--- src/rtl/sel_dec_pkg.sv ---
// Shared constants, output-stage state type and the one-hot helper for the
// 5-to-32 select decoder.
package sel_dec_pkg;

    localparam int unsigned CODE_W = 5;
    localparam int unsigned OUT_W  = 32;

    localparam logic [CODE_W-1:0] MAX_LEGAL = 5'd23;
    localparam logic [CODE_W-1:0] NOP_CODE  = 5'd31;

    typedef enum logic [0:0] {
        IDLE,
        PULSE
    } sel_dec_state_e;

    function automatic logic [OUT_W-1:0] onehot(input logic [CODE_W-1:0] code);
        logic [OUT_W-1:0] r;
        r       = '0;
        r[code] = 1'b1;
        return r;
    endfunction

endpackage

--- src/rtl/sel_dec_fifo.sv ---
// Small in-order synchronous FIFO with occupancy count; pushes when full and
// pops when empty are ignored.
module sel_dec_fifo #(
    parameter int unsigned DEPTH = 2,
    parameter int unsigned WIDTH = 5,
    localparam int unsigned CNT_W = $clog2(DEPTH + 1),
    localparam int unsigned PTR_W = (DEPTH > 1) ? $clog2(DEPTH) : 1
) (
    input  logic             clk,
    input  logic             reset,
    input  logic             push,
    input  logic             pop,
    input  logic [WIDTH-1:0] wdata,
    output logic [WIDTH-1:0] rdata,
    output logic             full,
    output logic             empty,
    output logic [CNT_W-1:0] count
);

    logic [WIDTH-1:0] mem_q [DEPTH];
    logic [PTR_W-1:0] wr_ptr_q;
    logic [PTR_W-1:0] rd_ptr_q;
    logic [CNT_W-1:0] count_q;
    logic             do_push;
    logic             do_pop;

    // Explicit wrap so non-power-of-two depths stay in range.
    function automatic logic [PTR_W-1:0] ptr_inc(input logic [PTR_W-1:0] p);
        return (p == PTR_W'(DEPTH - 1)) ? '0 : p + 1'b1;
    endfunction

    assign do_push = push & ~full;
    assign do_pop  = pop & ~empty;

    always_ff @(posedge clk) begin
        if (reset) begin
            wr_ptr_q <= '0;
            rd_ptr_q <= '0;
            count_q  <= '0;
        end else begin
            if (do_push) begin
                mem_q[wr_ptr_q] <= wdata;
                wr_ptr_q        <= ptr_inc(wr_ptr_q);
            end
            if (do_pop) begin
                rd_ptr_q <= ptr_inc(rd_ptr_q);
            end
            count_q <= count_q + CNT_W'(do_push) - CNT_W'(do_pop);
        end
    end

    assign rdata = mem_q[rd_ptr_q];
    assign full  = (count_q == CNT_W'(DEPTH));
    assign empty = (count_q == '0);
    assign count = count_q;

endmodule

--- src/rtl/select_decoder_5_32.sv ---
// Registered 5-to-32 one-hot select decoder fed by a request queue.
// Define SEL_DEC_STRETCH_EN to stretch each enable to HOLD cycles.
module select_decoder_5_32
    import sel_dec_pkg::*;
#(
    parameter int unsigned DEPTH = 2,
    parameter int unsigned HOLD  = 1
) (
    input  logic              clk,
    input  logic              reset,
    input  logic              req_valid,
    input  logic [CODE_W-1:0] req_code,
    output logic              req_ready,
    output logic [OUT_W-1:0]  dec_out,
    output logic              dec_valid,
    output logic              busy,
    output logic              err_pulse,
    output logic              err_seen,
    output logic [CODE_W-1:0] err_code
);

    localparam int unsigned CNT_W = $clog2(DEPTH + 1);

    if (DEPTH < 2 || DEPTH > 8 || HOLD == 0 || HOLD > 15) begin : g_bad_param
        $error("select_decoder_5_32: DEPTH must be 2..8 and HOLD 1..15");
    end

    logic [CODE_W-1:0] head;
    logic              full;
    logic              empty;
    logic [CNT_W-1:0]  count;
    logic              push;
    logic              pop;
    logic              hold_active;

    logic [OUT_W-1:0]  dec_out_q, dec_out_d;
    logic              dec_valid_q, dec_valid_d;
    logic              err_pulse_q, err_pulse_d;
    logic              err_seen_q, err_seen_d;
    logic [CODE_W-1:0] err_code_q, err_code_d;

    // No pass-through: readiness depends only on the registered occupancy.
    assign req_ready = ~full & ~reset;
    assign push      = req_valid & req_ready;

    sel_dec_fifo #(
        .DEPTH (DEPTH),
        .WIDTH (CODE_W)
    ) u_fifo (
        .clk   (clk),
        .reset (reset),
        .push  (push),
        .pop   (pop),
        .wdata (req_code),
        .rdata (head),
        .full  (full),
        .empty (empty),
        .count (count)
    );

    always_comb begin
        pop         = 1'b0;
        dec_out_d   = dec_out_q;
        dec_valid_d = dec_valid_q;
        err_pulse_d = 1'b0;
        err_seen_d  = err_seen_q;
        err_code_d  = err_code_q;
        if (!hold_active) begin
            if (!empty) begin
                pop = 1'b1;
                if (head <= MAX_LEGAL) begin
                    dec_out_d   = onehot(head);
                    dec_valid_d = 1'b1;
                end else begin
                    dec_out_d   = '0;
                    dec_valid_d = 1'b0;
                    if (head != NOP_CODE) begin
                        err_pulse_d = 1'b1;
                        err_seen_d  = 1'b1;
                        err_code_d  = head;
                    end
                end
            end else begin
                dec_out_d   = '0;
                dec_valid_d = 1'b0;
            end
        end
    end

    always_ff @(posedge clk) begin
        if (reset) begin
            dec_out_q   <= '0;
            dec_valid_q <= 1'b0;
            err_pulse_q <= 1'b0;
            err_seen_q  <= 1'b0;
            err_code_q  <= '0;
        end else begin
            dec_out_q   <= dec_out_d;
            dec_valid_q <= dec_valid_d;
            err_pulse_q <= err_pulse_d;
            err_seen_q  <= err_seen_d;
            err_code_q  <= err_code_d;
        end
    end

`ifdef SEL_DEC_STRETCH_EN
    localparam logic [3:0] HOLD_M1 = 4'(HOLD - 1);

    sel_dec_state_e state_q, state_d;
    logic [3:0]     hold_cnt_q, hold_cnt_d;
    logic           load_pulse;

    // A zero count marks the final pulse cycle, where the next code may pop.
    assign hold_active = (state_q == PULSE) && (hold_cnt_q != 4'd0);
    assign load_pulse  = pop && (head <= MAX_LEGAL);

    always_comb begin
        state_d    = state_q;
        hold_cnt_d = hold_cnt_q;
        if (hold_active) begin
            hold_cnt_d = hold_cnt_q - 4'd1;
        end else if (load_pulse && HOLD > 1) begin
            state_d    = PULSE;
            hold_cnt_d = HOLD_M1;
        end else begin
            state_d    = IDLE;
            hold_cnt_d = 4'd0;
        end
    end

    always_ff @(posedge clk) begin
        if (reset) begin
            state_q    <= IDLE;
            hold_cnt_q <= 4'd0;
        end else begin
            state_q    <= state_d;
            hold_cnt_q <= hold_cnt_d;
        end
    end

    assign busy = (count != '0) || (state_q == PULSE);
`else
    assign hold_active = 1'b0;
    assign busy        = (count != '0);
`endif

    assign dec_out   = dec_out_q;
    assign dec_valid = dec_valid_q;
    assign err_pulse = err_pulse_q;
    assign err_seen  = err_seen_q;
    assign err_code  = err_code_q;

endmodule

--- config.mk ---
export PLATFORM = ihp-sg13g2
export DESIGN_NAME = select_decoder_5_32
export DESIGN_NICKNAME = d
export VERILOG_FILES = /design/src/rtl/sel_dec_pkg.sv /design/src/rtl/sel_dec_fifo.sv /design/src/rtl/select_decoder_5_32.sv
export SDC_FILE = /design/constraint.sdc
export NUM_CORES = 1
export LEC_CHECK = 0
export ABC_CLOCK_PERIOD_IN_PS = 1600
export BUFFER_PORTS_ARGS = -buffer_cell sg13g2_buf_2
export CAP_MARGIN = 20
export CORE_MARGIN = 20
export CORE_UTILIZATION = 44
export CTS_CLUSTER_SIZE = 8
export DETAILED_ROUTE_END_ITERATION = 6
export HOLD_SLACK_MARGIN = 0.1
export PLACE_DENSITY = 0.69
export SYNTH_ARGS = -nofsm -noshare
export SYNTH_HDL_FRONTEND = slang
export SYNTH_HIERARCHICAL = 1
export SYNTH_SLANG_ARGS = --single-unit
export TNS_END_PERCENT = 30
--- constraint.sdc ---
create_clock -name clk -period 1.6 [get_ports clk]
set_clock_uncertainty 0.05 [all_clocks]
set_input_delay 0.16 -clock clk [delete_from_list [all_inputs] [get_ports clk]]
set_output_delay 0.16 -clock clk [all_outputs]
set_load 0.1 [all_outputs]
==> flow_metrics.tcl <==
set metrics [dict create \
    vdd_drop_max_v 0.00345 \
    numCtsBuffers 9 \
    fmax_ghz 0.739 \
    diodes 0 \
    p_per_area_nw_per_um2 587 \
    grt_antenna_before_repair 0 \
    cts_setup_buffers 0 \
    grt_pass1_vias 1445 \
    cts_tree "built" \
    clkSinkCount 55 \
    wl_per_cell_um 18.9 \
    io_pins 50 \
    synth_area_um2 3760 \
    cts_max_path_buffers 2 \
    ant_nets 0 \
    grt_pass1_wl_um 8770 \
    holdBufCountCts 6 \
    well_tap_count 0 \
    area_growth_pct 32.4 \
    layout_commonest_cell "tiehi" \
    vias_per_cell 4.44 \
    ys_seq_elements 55 \
    cts-root-buf "buf_4" \
    maxCapViolations 0 \
    syn_avg_cell_area_um2 23.2 \
    drv_fanout 0 \
    setup_violations 0 \
    track_usage 0.0461 \
    hold_class "input pin to flip-flop" \
    period_minus_slack_ns 1.35 \
    core_area_um2 8010 \
    worstMarginPinSlew_ns 0.362 \
    whs_ns 0.202 \
    synth_cell_types 25 \
    rsz0062_at_grt "false" \
    ys.flop_type "dfrbpq_1" \
    end_kind "flip-flop" \
    clkLatencyLatePin_ns 0.23 \
    grt_overflow 0 \
    gp_congestion 0.496 \
    start_kind "input pin" \
    drive_above_1_share 0.223 \
    clk_pin_slew_ns 0.05 \
    cellLeakagePower_nw 212 \
    cts_resized 0 \
    cp.arrival_ns 1.42 \
    vias 1333 \
    ys_seq_area_frac 0.716 \
    num_rows 23 \
    period_share 0.845 \
    htreeDepth 3 \
    final_hold_viol_count 0 \
    relSlewSlack 0.856 \
    drt_iter0_markers 28 \
    fp.dieW_um 132 \
    die_h_um 132 \
    crit_fanout 8 \
    critPathKind "input pin to flip-flop" \
    wl_um 5670 \
    synth_warnings 4 \
    grt_max_degree 9 \
    dp_hpwl_um 4470 \
    netlist_instances 162 \
    initial_core_util 0.469 \
    final_nets 303 \
    place_inst 278 \
    io_buffers 49 \
    final_cell_mix "55 x tiehi, 54 x dfrbpq_1, 49 x buf_2" \
    route.detailed.drc 0 \
    first_pass_iters 4 \
    die-area_um2 17500 \
    status "finished, final reports clean" \
    stdcell_count 300 \
    finalMaxSlewViolations 0 \
    crit_required_ns 1.67 \
    setup_tns_ns 0 \
]
[path summary, 6_finish.rpt]
path	from	end	slack [ns]	cells after the start
worst max register to register	u_fifo/count[0]$_SDFF_PP0_	u_fifo/mem_q[0][2]$_DFFE_PP_	0.26	7
worst min-delay path	req_valid	u_fifo/wr_ptr_q$_SDFFE_PP0P_	0.20	4
worst max-delay path	reset	u_fifo/mem_q[0][2]$_DFFE_PP_	0.25	7
worst min register to register	err_seen$_SDFFE_PP0P_	err_seen$_SDFFE_PP0P_	0.25	2
[stage by stage]
step | total power (W) | area, um^2 | utilization | setup WS (ns)
global route | 0.00302 | 4980 | 0.621 | 0.167
floorplan | 0.00232 | 4210 | - | -0.00383
CTS | 0.00294 | 4980 | 0.621 | 0.225
global placement | 0.00240 | 4700 | 0.587 | 0.251
detailed placement | 0.00241 | 4700 | 0.587 | 0.245
finish | 0.00292 | 4980 | 0.621 | 0.247
[sequential cells by signal (all words and copies together) (netlist names), 2 cells and up, named ones only]
name	flops
dec_out	32
u_fifo/mem_q	10
err_code	5
u_fifo/count	2
[final cells by class]
class / instances / area (um^2)
fillers: 424 / 3030
flip-flops and latches: 55 / 2700
multi-input cells: 89 / 960
repair buffers: 63 / 601
tie cells: 63 / 457
clock buffers: 15 / 174
inverters: 14 / 85.3
clock inverters: 1 / 5.44
[critical path, cell delays in order]
cell,delay (ns)
dlygate4sd3_1,0.36
buf_2,0.12
nor2_2,0.06
and2_2,0.15
inv_2,0.05
nor4_2,0.30
mux2_1,0.23
[cells by family after synthesis]
family	synth area share
buf+inv	0.0241
other cells	0.00579
compound gates	0.0367
xor+xnor	0.00386
mux	0.0772
flops	0.716
simple gates	0.136
[report_power, final]
group          internal (W)  switching (W)  total [W]
clock network      0.000251       0.000278   0.000530
logic              0.000120       0.000258   0.000378
registers           0.00198      0.0000334    0.00201
total               0.00235       0.000569    0.00292
[synthesized netlist by cell type, types with 2 or more instances]
| cell type | count | area (um^2) |
|---|---|---|
| nand4_1 | 6 | 65.3 |
| inv_1 | 12 | 65.3 |
| nand3b_1 | 3 | 38.1 |
| tiehi | 2 | 14.5 |
| nand2_1 | 4 | 29.0 |
| nor2_1 | 32 | 232 |
| o21ai_1 | 2 | 18.1 |
| dfrbpq_1 | 55 | 2690 |
| and2_1 | 3 | 27.2 |
| a21oi_1 | 7 | 63.5 |
| nand3_1 | 3 | 27.2 |
| a221oi_1 | 3 | 43.5 |
| mux2_1 | 16 | 290 |
| nand2b_1 | 3 | 27.2 |
[routing by layer]
| layer | wire length [um] | GRT usage | vias up |
|---|---|---|---|
| Metal4 | 64 | 0 | 0 |
| Metal5 | 0 | 0 | - |
| Metal2 | 2950 | 0.116 | 533 |
| Metal1 | - | - | 791 |
| Metal3 | 2650 | 0.0740 | 9 |
No activity file was read; power rests on OpenSTA's default activity.
